$ cat config.mk
export PLATFORM = asap7
export DESIGN_NAME = async_fifo_flat
export DESIGN_NICKNAME = d
export VERILOG_FILES = /design/src/rtl/fifo_pkg.sv /design/src/rtl/async_fifo_if.sv /design/src/rtl/fifo_mem.sv /design/src/rtl/async_fifo.sv /design/src/flat_wrapper.sv
export SDC_FILE = /design/constraint.sdc
export NUM_CORES = 1
export LEC_CHECK = 0
export ABC_AREA = 1
export BUFFER_PORTS_ARGS = -buffer_cell BUFx2_ASAP7_75t_R
export CAP_MARGIN = 20
export CORE_MARGIN = 1.2
export CORE_UTILIZATION = 50
export CORNER = TC
export DETAILED_ROUTE_END_ITERATION = 8
export GPL_ROUTABILITY_DRIVEN = 0
export PLACE_DENSITY = 0.69
export SLEW_MARGIN = 5
export SYNTH_ARGS = -nofsm -noshare
export SYNTH_HDL_FRONTEND = slang
export SYNTH_SLANG_ARGS = --single-unit
$ cat constraint.sdc
# times in ps, capacitances in fF
create_clock -name i_clk -period 360 [get_ports i_clk]
set_clock_uncertainty 5 [all_clocks]
set_input_delay 36 -clock i_clk [delete_from_list [all_inputs] [get_ports i_clk]]
set_output_delay 36 -clock i_clk [all_outputs]
set_load 10 [all_outputs]
$ cat src/rtl/fifo_pkg.sv
// Shared constants for the single-clock FIFO.
package fifo_pkg;

    localparam int unsigned DATA_WIDTH = 8;
    localparam int unsigned ADDR_WIDTH = 3;
    localparam int unsigned DEPTH      = 1 << ADDR_WIDTH;

endpackage

$ cat src/rtl/async_fifo_if.sv
// Producer/consumer bundle of the FIFO: push/pop strobes, write data, status and read data.
interface async_fifo_if
    import fifo_pkg::*;
#(
    parameter int unsigned DW = DATA_WIDTH
);

    logic [DW-1:0] i_wdata_in;
    logic          i_wr;
    logic          i_rd;
    logic          o_wfull;
    logic          o_rempty;
    logic [DW-1:0] o_rdata_out;

    // Side that drives the strobes (producer/consumer).
    modport master (
        output i_wdata_in,
        output i_wr,
        output i_rd,
        input  o_wfull,
        input  o_rempty,
        input  o_rdata_out
    );

    // The FIFO itself.
    modport slave (
        input  i_wdata_in,
        input  i_wr,
        input  i_rd,
        output o_wfull,
        output o_rempty,
        output o_rdata_out
    );

endinterface

$ cat src/rtl/fifo_mem.sv
// Register-array storage with a synchronous write port and a registered read port.
module fifo_mem
    import fifo_pkg::*;
#(
    parameter int unsigned DATA_WIDTH = fifo_pkg::DATA_WIDTH,
    parameter int unsigned ADDR_WIDTH = fifo_pkg::ADDR_WIDTH
) (
    input  logic                  clk,
    input  logic                  reset,
    input  logic                  we,
    input  logic [ADDR_WIDTH-1:0] waddr,
    input  logic [DATA_WIDTH-1:0] wdata,
    input  logic                  re,
    input  logic [ADDR_WIDTH-1:0] raddr,
    output logic [DATA_WIDTH-1:0] rdata
);

    localparam int unsigned Depth = 1 << ADDR_WIDTH;

    logic [DATA_WIDTH-1:0] mem_q [Depth];
    logic [DATA_WIDTH-1:0] rdata_q;

    // Storage write; contents deliberately survive reset.
    always_ff @(posedge clk) begin
        if (we) begin
            mem_q[waddr] <= wdata;
        end
    end

    // Registered read data: cleared by reset, otherwise holds unless a pop is accepted.
    always_ff @(posedge clk) begin
        if (reset) begin
            rdata_q <= '0;
        end else if (re) begin
            rdata_q <= mem_q[raddr];
        end
    end

    assign rdata = rdata_q;

endmodule

$ cat src/rtl/async_fifo.sv
// Single-clock 8x8 FIFO; name kept for drop-in compatibility (no clock crossing inside).
module async_fifo
    import fifo_pkg::*;
#(
    parameter int unsigned DATA_WIDTH = fifo_pkg::DATA_WIDTH,
    parameter int unsigned ADDR_WIDTH = fifo_pkg::ADDR_WIDTH
) (
    input  logic         i_clk,
    input  logic         i_reset,
    async_fifo_if.slave  bus
);

    // One extra pointer bit distinguishes full from empty when the address bits match.
    logic [ADDR_WIDTH:0] wr_ptr_q, wr_ptr_d;
    logic [ADDR_WIDTH:0] rd_ptr_q, rd_ptr_d;
    logic                full, empty;
    logic                wr_en, rd_en;

    // Flags decoded from the registered pointers; strobes qualified against pre-edge flags.
    always_comb begin
        empty    = (wr_ptr_q == rd_ptr_q);
        full     = (wr_ptr_q[ADDR_WIDTH-1:0] == rd_ptr_q[ADDR_WIDTH-1:0]) &&
                   (wr_ptr_q[ADDR_WIDTH] != rd_ptr_q[ADDR_WIDTH]);
        wr_en    = bus.i_wr && !full && !i_reset;
        rd_en    = bus.i_rd && !empty && !i_reset;
        wr_ptr_d = wr_ptr_q + {{ADDR_WIDTH{1'b0}}, wr_en};
        rd_ptr_d = rd_ptr_q + {{ADDR_WIDTH{1'b0}}, rd_en};
    end

    // Pointer registers; reset wins over any push/pop in the same cycle.
    always_ff @(posedge i_clk) begin
        if (i_reset) begin
            wr_ptr_q <= '0;
            rd_ptr_q <= '0;
        end else begin
            wr_ptr_q <= wr_ptr_d;
            rd_ptr_q <= rd_ptr_d;
        end
    end

    assign bus.o_wfull  = full;
    assign bus.o_rempty = empty;

    fifo_mem #(
        .DATA_WIDTH (DATA_WIDTH),
        .ADDR_WIDTH (ADDR_WIDTH)
    ) u_mem (
        .clk   (i_clk),
        .reset (i_reset),
        .we    (wr_en),
        .waddr (wr_ptr_q[ADDR_WIDTH-1:0]),
        .wdata (bus.i_wdata_in),
        .re    (rd_en),
        .raddr (rd_ptr_q[ADDR_WIDTH-1:0]),
        .rdata (bus.o_rdata_out)
    );

endmodule

$ cat src/flat_wrapper.sv
// flat-port wrapper written by rule: the top's interface ports become plain ports
module async_fifo_flat import fifo_pkg::*;
#(
    parameter int unsigned DATA_WIDTH = fifo_pkg::DATA_WIDTH,
    parameter int unsigned ADDR_WIDTH = fifo_pkg::ADDR_WIDTH
)
  (i_clk, i_reset, bus_i_wdata_in, bus_i_wr, bus_i_rd, bus_o_wfull, bus_o_rempty, bus_o_rdata_out);
  async_fifo_if bus_i ();
  input  logic i_clk;
  input  logic i_reset;
  input wire logic [$bits(bus_i.i_wdata_in)-1:0] bus_i_wdata_in;
  input wire logic [$bits(bus_i.i_wr)-1:0] bus_i_wr;
  input wire logic [$bits(bus_i.i_rd)-1:0] bus_i_rd;
  output wire logic [$bits(bus_i.o_wfull)-1:0] bus_o_wfull;
  output wire logic [$bits(bus_i.o_rempty)-1:0] bus_o_rempty;
  output wire logic [$bits(bus_i.o_rdata_out)-1:0] bus_o_rdata_out;
  assign bus_i.i_wdata_in = bus_i_wdata_in;
  assign bus_i.i_wr = bus_i_wr;
  assign bus_i.i_rd = bus_i_rd;
  assign bus_o_wfull = bus_i.o_wfull;
  assign bus_o_rempty = bus_i.o_rempty;
  assign bus_o_rdata_out = bus_i.o_rdata_out;
  async_fifo #(.DATA_WIDTH(DATA_WIDTH), .ADDR_WIDTH(ADDR_WIDTH)) u_core (.i_clk(i_clk), .i_reset(i_reset), .bus(bus_i));
endmodule
# Word level (Yosys, flattened, before mapping)
# Memory sizes are Yosys's and may differ from the RTL's. A register that Yosys moved wholly into a read port is not among the register bits.
# Index checks and enable logic that the tools add are counted.
totals:
  reg_bits: 8
  ram_bits: 64
  inputBits: 12
  out_inout_bits: 10
  n_memories: 1
mem_list:
  columns: ["memory", "depth", "width", "rd", "rd_clocked_by_memory_dff", "wr", "line", "rtl"]
  rows:
  - ["u_core.u_mem.mem_q", 8, 8, 1, 1, 1, "fifo_mem.sv:20", "logic [DATA_WIDTH-1:0] mem_q [Depth];"]
classes:
  n_addsub: 2
  n_eq_ne: 3
  mux: 2
  n_reduce_logical: 8
op_table:
  columns: ["cell", "n"]
  rows:
  - ["4-bit by 1-bit adder with 4-bit output", 2]
  - ["1-bit logical AND", 5]
  - ["4-bit equality test", 1]
  - ["3-bit equality test", 1]
  - ["1-bit logical NOT", 3]
  - ["1-bit 2-to-1 mux", 2]
  - ["1-bit inequality test", 1]

# Longest topological paths before layout
# Gate-level depths: netlist of the first run.
depth:
  depth_word: 7
  mapped_depth: 10
  depth_no_buf: 8

# Hierarchy
# Synthesis of the first run repeated with hierarchy kept, for this count alone.
hier_totals:
  cells_unflattened: 453
  area_unflattened_um2: 60.245
by_module_without_submodules:
  columns: ["module", "instances", "cells_each", "area_each_um2", "seq_area_each_um2"]
  rows:
  - ["fifo_mem", 1, 388, 51.846, 20.995]
  - ["async_fifo", 1, 65, 8.398, 2.333]

# Worst setup path before layout of the first run
# OpenSTA, ideal clock, no wires.
synth_timing:
  path_kind: "register to register"
  start: "reg u_core.wr_ptr_q[0]"
  end: "mem u_core.u_mem.mem_q[5][0]"
  setup_time_ps: 20.4
  t_arrival_ps: 268.0
  setup_slack_ps: 66.5
  stages_incl_launch_ff: 9
  path_buffers: 1
  period_less_slack_ps: 293.5
  path_cell_list: "DFFHQNx1 XNOR2x1 NAND2x2 OAI21x1 NOR2x2 INVx2 BUFx3 OR3x1 NAND2x1"
synth_between:
  elab_chain_cells: 7
synth_lines:
  columns: ["item", "line", "rtl"]
  rows:
  - ["start, declared", "async_fifo.sv:14", "logic [ADDR_WIDTH:0] wr_ptr_q, wr_ptr_d;"]
  - ["start signal, assigned", "async_fifo.sv:36", "wr_ptr_q <= wr_ptr_d;"]
  - ["3-bit equality test", "async_fifo.sv:22", "full = (wr_ptr_q[ADDR_WIDTH-1:0] == rd_ptr_q[ADDR_WIDTH-1:0]) &&"]
  - ["1-bit logical AND", "async_fifo.sv:22", null]
  - ["1-bit logical NOT", "async_fifo.sv:24", "wr_en = bus.i_wr && !full && !i_reset;"]
  - ["1-bit logical AND (2 in a row)", "async_fifo.sv:24", null]
  - ["1-bit 2-to-1 mux", "fifo_mem.sv:25", "if (we) begin"]
  - ["1-bit 2-to-1 mux (implied by the code)", "fifo_mem.sv:26", "mem_q[waddr] <= wdata;"]
  - ["end, declared", "fifo_mem.sv:20", null]
# Parallel ways exist; a longest one is shown, timed or not.

# Final worst setup path of the first run
layout_timing:
  start: "reg u_core.wr_ptr_q[3]"
  end: "mem u_core.u_mem.mem_q[7][4]"
layout_between:
  elab_chain_cells: 7
layout_lines:
  columns: ["item", "line", "rtl"]
  rows:
  - ["1-bit inequality test", "async_fifo.sv:23", "(wr_ptr_q[ADDR_WIDTH] != rd_ptr_q[ADDR_WIDTH]);"]
  - ["1-bit logical AND", "async_fifo.sv:22", null]
  - ["1-bit logical NOT", "async_fifo.sv:24", null]
  - ["1-bit logical AND (2 in a row)", "async_fifo.sv:24", null]
  - ["1-bit 2-to-1 mux", "fifo_mem.sv:25", null]
  - ["1-bit 2-to-1 mux (implied by the code)", "fifo_mem.sv:26", null]
# Every way passes these cells.

==> qor.txt, run 1 <==
Reg2Reg Capture Point = u_core.u_mem.mem_q[7][4]
Routed len/inst = 2.044 microns
VDD IR max = 4108 uV
Status = completed
Flop and latch count out of synthesis = 80
Die height = 13.29 microns
Worst-path clk slew = 25 ps
Area grow syn2layout = 7.960%
Hold Crit Class = primary input to flip-flop
Fin Setup TNS = 0 ps
Max-slew violations = 0
Endpoints failing setup = 0
Final WS setup = 24.93 ps
Synth Area per Inst = 0.1239 sq um
Worst Setup Start Kind = flip-flop
Skew-Pair Late Insertion Delay = 64 ps
Tcrit/Tclk final = 0.9307
Crit path capture = u_core.u_mem.mem_q[7][4]
Worst-path fanout max = 26
Synthesis Warnings = 1
Hold bufs inserted after CTS = 9
CTS Root Cell = BUFx4
Register area share after synthesis = 0.3931
Worst Setup End Kind = flip-flop
Final wirelength = 1.196 mm
Core area = 113.7 sq um
Minimum clock period = 335.1 ps
Post-synth cell types = 23
Worst slew margin = 0.6050
Clock sink count = 80
Inserted Clock Buffers = 9
Req. time, crit path = 407 ps
Final nets = 514
Vias = 4169
I/O Pins = 22
Start of the worst register-to-register path = u_core.wr_ptr_q[3]
Worst slew pin tran = 126.4 ps
# rows = 39
DRC Markers = 0
Worst setup path start = u_core.wr_ptr_q[3]
Ant diodes = 0
Vias per inst = 7.126
CP Class = flip-flop to flip-flop
Setup Buffers After CTS = 0
Mapped Area = 59.34 sq um
Die footprint = 176.7 sq um
Worst Path Arrival = 383 ps
PostCTS Resize Cnt = 0
Placed cell count = 560
Starting Density = 0.5218
Max Cap Violations = 0
Clock tree from TritonCTS = built
Htree depth = 3
Leak = 0.05744 uW
Largest net degree at the start of global routing = 37
Mapped Cells = 479
Antenna violation net count after detailed routing = 0
Port buffer count = 21
Most frequent cells in the layout = AO21x1 (124), DFFHQNx1 (80), NAND2x1 (77), OR3x1 (56), BUFx2 (31)
First-pass GRT wire length = 1.898 mm
DR iter-0 viols = 108
Clock Path Buffers = 2
Unrepaired setup endpoints after global routing = false
Horiz. Die Dim = 13.29 microns
Vias in the first global route = 3765
Syn Nets = 491
Dpl hpwl = 787.3 microns
Reg2Reg Depth = 7
Proportion of layout cells with a drive suffix above 1 = 0.1716
Total track usage = 0.08356
Final-report hold violation count = 0
DRT Pass-1 Iters = 4
Fmax = 2.984 GHz
Hold_ws = 5.341 ps
R2R Setup Slk = 25 ps
Most common cell after layout, fill and taps aside = AO21x1
Pre-CTS WS = 28.62 ps
Overflow left after global routing = 0
Non-filler cells, final = 585
Pwr dens = 9750 nW/um^2
==> power by group <==
part	internal, uW	switching, uW	leakage, uW
Combinational	59.0	64.0	0.0377
Clock	80.5	90.7	0.00207
Sequential	313	16.9	0.0176
==> layer usage <==
layer  vias up  part of all wire  routed length [microns]  global-route usage
M4          22             0.074                       88             0.01996
M2        2281              0.44                      521              0.2044
M1        1654                 -                        -                   -
M6           0                 0                        0                   0
M5           0             0.019                       23             0.02327
M3         212              0.47                      561              0.1605
M7           -                 0                        0                   0
==> metrics by stage <==
stage	power [uW]	area (sq um)	utilization
5_1_grt	641.8	64.06	0.5633
2_1_floorplan	449.4	59.34	-
4_1_cts	625.7	64.06	0.5633
6_report	624.6	64.06	0.5633
3_3_place_gp	461.6	61.67	0.5423
3_5_place_dp	462.5	61.67	0.5423
==> cell type report <==
class	count	area [sq um]
Clock buffer	15	1.662
Multi-Input combinational cell	334	31.68
Fill cell	623	49.66
Tap cell	78	2.274
Inverter	31	1.400
Sequential cell	80	23.33
Timing Repair Buffer	46	3.645
Clock inverter	1	0.07290
==> worst max-delay path, stage by stage (launching register included) <==
cell	delay, ps
DFFHQNx1	70
XOR2x2	37
NAND2x1	18
OAI21x1	26
NOR2x2	42
INVx2	54
OR3x1	48
NAND2x1	13
==> cell families (layout without fill, tap and decap cells) <==
| group | after synthesis | in the layout | share of synthesized area |
|---|---|---|---|
| AO/OA/AOI/OAI | 174 | 174 | 0.2786 |
| AND/OR/NAND/NOR | 152 | 152 | 0.2329 |
| flip-flops | 80 | 80 | 0.3931 |
| XOR/XNOR | 8 | 8 | 0.02236 |
| buffers and inverters | 65 | 93 | 0.07297 |
==> how the worst min path moves through the flow <==
stage | startpoint | end | cells past startpoint
final | bus_i_wdata_in[5] | u_core.u_mem.mem_q[3][5] | 3
after global routing | bus_i_wdata_in[5] | u_core.u_mem.mem_q[3][5] | 3
after CTS | bus_i_wdata_in[2] | u_core.u_mem.mem_q[3][2] | 3
after detailed placement | u_core.u_mem.mem_q[5][2] | u_core.u_mem.mem_q[5][2] | 2
after global placement | u_core.u_mem.mem_q[5][1] | u_core.u_mem.mem_q[5][1] | 2
after floorplan | bus_i_wdata_in[0] | u_core.u_mem.mem_q[3][0] | 1
==> synth_stat cells <==
library cell	number	area (sq um)
BUFx6f	4	0.5832
NAND2x1	77	6.736
INVx1	28	1.225
NOR2x1	6	0.5249
AND2x2	3	0.2624
BUFx2	25	1.823
NAND3x1	3	0.4811
NOR3x1	1	0.1604
NAND2x2	2	0.2916
XOR2x2	4	0.6415
AO21x1	124	10.85
DFFHQNx1	80	23.33
BUFx3	2	0.1750
XNOR2x1	3	0.5249
AOI21x1	29	3.383
AND3x1	2	0.1750
INVx2	3	0.1750
XNOR2x2	1	0.1604
BUFx4f	3	0.3499
OAI21x1	11	1.283
OR3x1	56	4.899
OA21x2	10	1.021
NOR2x2	2	0.2916
==> state kept, by name (all words and copies together), names as in the netlist <==
signal	count
u_core.u_mem.mem_q	64
u_core.u_mem.rdata	8
u_core.wr_ptr_q	4
u_core.rd_ptr_q	4
Note: power is estimated with default switching activity, not from simulation.
==> inputs of run 2 (changes only) <==
--- a/config.mk
+++ b/config.mk
@@ -8,7 +8,7 @@
 export ABC_AREA = 1
 export BUFFER_PORTS_ARGS = -buffer_cell BUFx2_ASAP7_75t_R
 export CAP_MARGIN = 20
-export CORE_MARGIN = 1.2
+export CORE_MARGIN = 1
 export CORE_UTILIZATION = 50
 export CORNER = TC
 export DETAILED_ROUTE_END_ITERATION = 8
==> qor.txt, run 2 (same netlist as run 1, synthesis figures left out) <==
Horiz. Die Dim = 12.89 microns (-3.0%)
Area grow syn2layout = 9.606%
Die height = 12.89 microns (-3.0%)
DRT Pass-1 Iters = 4 (unchanged)
Reg2Reg Depth = 7 (unchanged)
Most common cell after layout, fill and taps aside = AO21x1
Inserted Clock Buffers = 9 (unchanged)
Most frequent cell on the critical path = NAND2x1
Die footprint = 166.3 sq um (-5.9%)
Endpoints failing setup = 0 (unchanged)
Final WS setup = 31.38 ps (+6.453 ps)
Crit path max-delay cell type = DFFHQNx1
Pre-CTS WS = 35.27 ps (+6.653 ps)
Clock Path Buffers = 2 (unchanged)
Htree depth = 3 (unchanged)
Clock tree from TritonCTS = built
Vias = 4145 (-0.58%)
Start of the worst register-to-register path = u_core.wr_ptr_q[3]
Core area = 117.2 sq um (+3.1%)
Req. time, crit path = 407 ps (about the same)
Fin Setup TNS = 0 ps (unchanged)
Worst-path fanout max = 26 (unchanged)
Worst Setup Start Kind = flip-flop
Hold Crit Class = primary input to flip-flop
# rows = 40 (+2.6%)
DR iter-0 viols = 72 (-33%)
Multi-input gate area = 31.68 sq um (unchanged)
Worst slew pin tran = 129.3 ps (+2.872 ps)
First-pass GRT wire length = 1.939 mm (+2.2%)
Final wirelength = 1.205 mm (+0.75%)
Critical path's largest stage delay = 71 ps (about the same)
Port buffer count = 21 (unchanged)
Starting Density = 0.5062 (-0.01558)
Fmax = 3.043 GHz (+2.0%)
VDD IR max = 4845 uV (+18%)
Largest net degree at the start of global routing = 37 (unchanged)
Overflow left after global routing = 0 (unchanged)
Status = completed
DRC Markers = 0 (unchanged)
Max-slew violations = 0 (unchanged)
Worst slew margin = 0.5960 (-0.008975)
Fillers = 642 (+3.0%)
Skew-Pair Late Insertion Delay = 65 ps (about the same)
CTS Root Cell = BUFx4
Reg2Reg Capture Point = u_core.u_mem.mem_q[1][2]
Worst setup path start = u_core.wr_ptr_q[3]
Pwr dens = 10490 nW/um^2 (+7.6%)
Ant diodes = 0 (unchanged)
Top reg by flops = u_core.u_mem.mem_q
Clock sink count = 80 (unchanged)
PostCTS Resize Cnt = 0 (unchanged)
R2R Setup Slk = 31 ps (+6 ps)
Vias in the first global route = 3797 (+0.85%)
Sequential cell area = 23.33 sq um (unchanged)
Leak = 0.05919 uW (+3.0%)
Minimum clock period = 328.6 ps (-6.454 ps)
Crit path capture = u_core.u_mem.mem_q[1][2]
Routed len/inst = 2.049 microns (+0.24%)
Final nets = 515 (+0.19%)
Tcrit/Tclk final = 0.9128 (-0.01793)
Setup Buffers After CTS = 0 (unchanged)
Unrepaired setup endpoints after global routing = false
Proportion of layout cells with a drive suffix above 1 = 0.1732 (+0.001631)
I/O Pins = 22 (unchanged)
CP Class = flip-flop to flip-flop
Vias per inst = 7.049 (-1.1%)
Total track usage = 0.09239 (+0.008828)
Dpl hpwl = 787.5 microns (about the same)
Most frequent cells in the layout = AO21x1 (124), DFFHQNx1 (80), NAND2x1 (77), OR3x1 (56), BUFx2 (30)
Worst Path Arrival = 375 ps (-7 ps)
Max Cap Violations = 0 (unchanged)
Max reg flops = 64 (unchanged)
Worst-path clk slew = 27 ps (about the same)
Worst Setup End Kind = flip-flop
Final-report hold violation count = 0 (unchanged)
Critical Path, Cell by Cell = XOR2x2, NAND2x1, OAI21x1, NOR2x2, INVx2, OR3x1, NAND2x1
Antenna violation net count after detailed routing = 0 (unchanged)
run 2: stage by stage:
stage | hold slack, ps | total power [uW] | util | instances | cell area (sq um)
floorplan | 41.84 | 449.4 | - | 479 | 59.34
global placement | 58.22 | 462.9 | 0.5279 | 563 | 61.88
detailed placement | 58.43 | 463.8 | 0.5279 | 563 | 61.88
CTS | 3.688 | 683.3 | 0.5549 | 588 | 65.04
global route | 1.153 | 700.6 | 0.5549 | 588 | 65.04
finish | 4.617 | 682.1 | 0.5549 | 588 | 65.04
run 2: worst max-delay path: cells and delay by family (launching register included):
family / cells / cell delay (ps)
flip-flops: 1 / 71
AND/OR/NAND/NOR: 4 / 115
buffers and inverters: 1 / 51
AO/OA/AOI/OAI: 1 / 27
XOR/XNOR: 1 / 38
run 2: area by class of cell:
class                      count  share of cell area
sequential                    80              0.3587
tap                           80             0.03587
clock buffer                  15             0.03744
clock inverter                 1            0.001121
multi-input combinational    334              0.4871
inverter                      31             0.02152
timing repair buffer          47             0.05828
run 2: worst min path at each step:
stage / start / end / slack [ps] / cells after the start
2_1_floorplan: bus_i_wdata_in[0] / u_core.u_mem.mem_q[3][0] / 42 / 1
3_3_place_gp: u_core.u_mem.mem_q[5][4] / u_core.u_mem.mem_q[5][4] / 58 / 2
3_5_place_dp: u_core.u_mem.mem_q[5][2] / u_core.u_mem.mem_q[5][2] / 58 / 2
4_1_cts: bus_i_wdata_in[1] / u_core.u_mem.mem_q[3][1] / 4 / 3
5_1_grt: bus_i_wdata_in[6] / u_core.u_mem.mem_q[3][6] / 1 / 3
6_report: bus_i_wdata_in[7] / u_core.u_mem.mem_q[3][7] / 5 / 3
run 2: metal layers:
layer | track usage | routed length [microns] | vias up
M1 | - | - | 1654
M2 | 0.2264 | 493 | 2250
M3 | 0.1811 | 587 | 219
M4 | 0.02285 | 99 | 18
M5 | 0.02012 | 19 | 4
M6 | 0 | 4 | 0
M7 | 0 | 0 | -
run 2: where the power goes:
group          internal (uW)  switching [uW]
Clock                    134            93.1
Combinational           59.5            64.7
Sequential               313            16.9
run 2: what timing repair did:
| action | CTS | global route |
|---|---|---|
| endpoints found under the setup margin | 0 | 0 |
| hold endpoints to repair | 10 | 0 |
| hold buffers | 9 | 0 |
==> inputs of run 3 (changes only) <==
--- a/config.mk
+++ b/config.mk
@@ -9,11 +9,11 @@
 export BUFFER_PORTS_ARGS = -buffer_cell BUFx2_ASAP7_75t_R
 export CAP_MARGIN = 20
 export CORE_MARGIN = 1
-export CORE_UTILIZATION = 50
+export CORE_UTILIZATION = 61
 export CORNER = TC
 export DETAILED_ROUTE_END_ITERATION = 8
 export GPL_ROUTABILITY_DRIVEN = 0
-export PLACE_DENSITY = 0.69
+export PLACE_DENSITY = 0.81
 export SLEW_MARGIN = 5
 export SYNTH_ARGS = -nofsm -noshare
 export SYNTH_HDL_FRONTEND = slang
==> qor.txt, run 3 (same netlist as run 1, synthesis figures left out) <==
Status = completed
CTS Root Cell = BUFx2
Overflow left after global routing = 0 (unchanged)
PostCTS Resize Cnt = 0 (unchanged)
Clock Path Buffers = 2 (unchanged)
Vias = 4302 (+3.8%)
Vias per inst = 7.379 (+4.7%)
Critical Path, Cell by Cell = XNOR2x1, NAND2x2, OAI21x1, NOR2x2, INVx2, OR3x1, NAND2x1
Skew-Pair Late Insertion Delay = 67 ps (+3 ps)
Worst-path clk slew = 38 ps (+12 ps)
Clock sink count = 80 (unchanged)
Clock power frac = 0.237 (-0.096)
Unrepaired setup endpoints after global routing = false
Port buffer count = 21 (unchanged)
Worst-path fanout max = 32 (+23%)
I/O Pins = 22 (unchanged)
Htree depth = 3 (unchanged)
Antenna violation net count after detailed routing = 0 (unchanged)
Critical path's largest stage delay = 84 ps (+14 ps)
Most frequent cells in the layout = AO21x1 (124), DFFHQNx1 (80), NAND2x1 (77), OR3x1 (56), BUFx2 (50)
Top reg by flops = u_core.u_mem.mem_q
Largest net degree at the start of global routing = 37 (unchanged)
Pre-CTS WS = 44.00 ps (+8.729 ps)
Die footprint = 140.7 sq um (-15%)
Inserted Clock Buffers = 9 (unchanged)
DRT Pass-1 Iters = 3 (-1)
Final wirelength = 1.190 mm (-1.2%)
Area grow syn2layout = 7.395%
Max-slew violations = 0 (unchanged)
Vias in the first global route = 3810 (+0.34%)
Horiz. Die Dim = 11.86 microns (-8.0%)
Final-report hold violation count = 0 (unchanged)
Most common cell after layout, fill and taps aside = AO21x1
Pint = 424.3 uW (-16%)
VDD IR max = 3244 uV (-33%)
Minimum clock period = 324.0 ps (-4.634 ps)
Fmax = 3.087 GHz (+1.4%)
Req. time, crit path = 408 ps (+2 ps)
Hold Crit Class = primary input to flip-flop
P_sw = 173.5 uW (-0.73%)
DRC Markers = 0 (unchanged)
Fin Setup TNS = 0 ps (unchanged)
First-pass GRT wire length = 1.882 mm (-2.9%)
Worst slew margin = 0.6054 (+0.009380)
Worst slew pin tran = 126.3 ps (-3.002 ps)
Tcrit/Tclk final = 0.8999 (-0.01287)
Routed len/inst = 2.041 microns (-0.40%)
Die height = 11.86 microns (-8.0%)
Hold Path Depth = 4 (+1)
Combinational power share = 0.210 (+0.028)
Total track usage = 0.1069 (+0.01448)
Crit path max-delay cell type = DFFHQNx1
Max Cap Violations = 0 (unchanged)
Hold_ws = 3.235 ps (-1.382 ps)
Max reg flops = 64 (unchanged)
Worst Setup Start Kind = flip-flop
Core area = 95.53 sq um (-19%)
Sw frac = 0.2902 (+0.03399)
Final nets = 518 (+0.58%)
Final WS setup = 36.02 ps (+4.634 ps)
Starting Density = 0.6212 (+0.1150)
# rows = 36 (-10%)
Worst Setup End Kind = flip-flop
Leak = 0.05658 uW (-4.4%)
Sequential power share = 0.553 (+0.069)
DR iter-0 viols = 109 (+51%)
Reg2Reg Depth = 7 (unchanged)
Endpoints failing setup = 0 (unchanged)
Dpl hpwl = 755.4 microns (-4.1%)
Worst Path Arrival = 372 ps (-3 ps)
Pwr dens = 9381 nW/um^2 (-11%)
Proportion of layout cells with a drive suffix above 1 = 0.1781 (+0.004854)
Ant diodes = 0 (unchanged)
Clock tree from TritonCTS = built
Total power = 597.8 uW (-12%)
CP Class = flip-flop to flip-flop
run 3: cell count changes in the layout (fill, tap and decap cells not counted):
cell    change
BUFx10      -1
BUFx4       -9
BUFx4f      -1
INVx3       +1
BUFx3       -4
BUFx6f      -1
BUFx2      +20
BUFx24      -2
run 3: worst max-delay path: cells and delay by family (launching register included):
kind                   cells  cell delay [ps]
AO/OA/AOI/OAI              1               27
buffers and inverters      1               49
AND/OR/NAND/NOR            4              102
flip-flops                 1               84
XOR/XNOR                   1               37
run 3: power by group through the flow:
stage | logic (uW) | clock network, uW | registers (uW)
3_3_place_gp | 120 | 0 | 342
3_5_place_dp | 121 | 0 | 343
2_1_floorplan | 110 | 0 | 339
4_1_cts | 124 | 141 | 330
5_1_grt | 131 | 149 | 332
6_report | 126 | 142 | 330
run 3: metrics by stage:
stage,cell area (sq um),utilization,instances
after detailed placement,61.15,0.6401,550
after CTS,63.44,0.6641,579
after global routing,63.73,0.6671,583
final,63.73,0.6671,583
after global placement,61.15,0.6401,550
after floorplan,59.34,-,479
run 3: final timing paths:
check | startpoint | endpoint | slack [ps]
setup / recovery | u_core.wr_ptr_q[0] | u_core.u_mem.mem_q[0][0] | 36
hold / removal | i_reset | u_core.rd_ptr_q[1] | 3
setup reg to reg | u_core.wr_ptr_q[0] | u_core.u_mem.mem_q[0][0] | 36
hold reg to reg | u_core.u_mem.mem_q[7][0] | u_core.u_mem.mem_q[7][0] | 57
run 3: metal layers:
metal  part of all wire  wire length [microns]  up-vias  GRT usage
M5                0.021                     25        0    0.03102
M6                    0                      0        0          0
M2                 0.37                    436     2320     0.2548
M7                    0                      0        -          0
M3                 0.49                    585      294     0.2056
M1                    -                      -     1660          -
M4                 0.12                    141       28    0.03140
run 3: what timing repair did:
action                    4_1_cts  5_1_grt
setup buffers                   0        0
hold buffers                   13        4
hold endpoints to repair       10        4
run 3: layout make-up:
| type | instances | area (sq um) |
|---|---|---|
| multi-input cells | 334 | 31.68 |
| flip-flops and latches | 80 | 23.33 |
| fillers | 490 | 31.80 |
| clock inverters | 2 | 0.1458 |
| clock buffers | 14 | 1.196 |
| inverters | 31 | 1.400 |
| well taps | 72 | 2.100 |
| repair buffers | 50 | 3.878 |
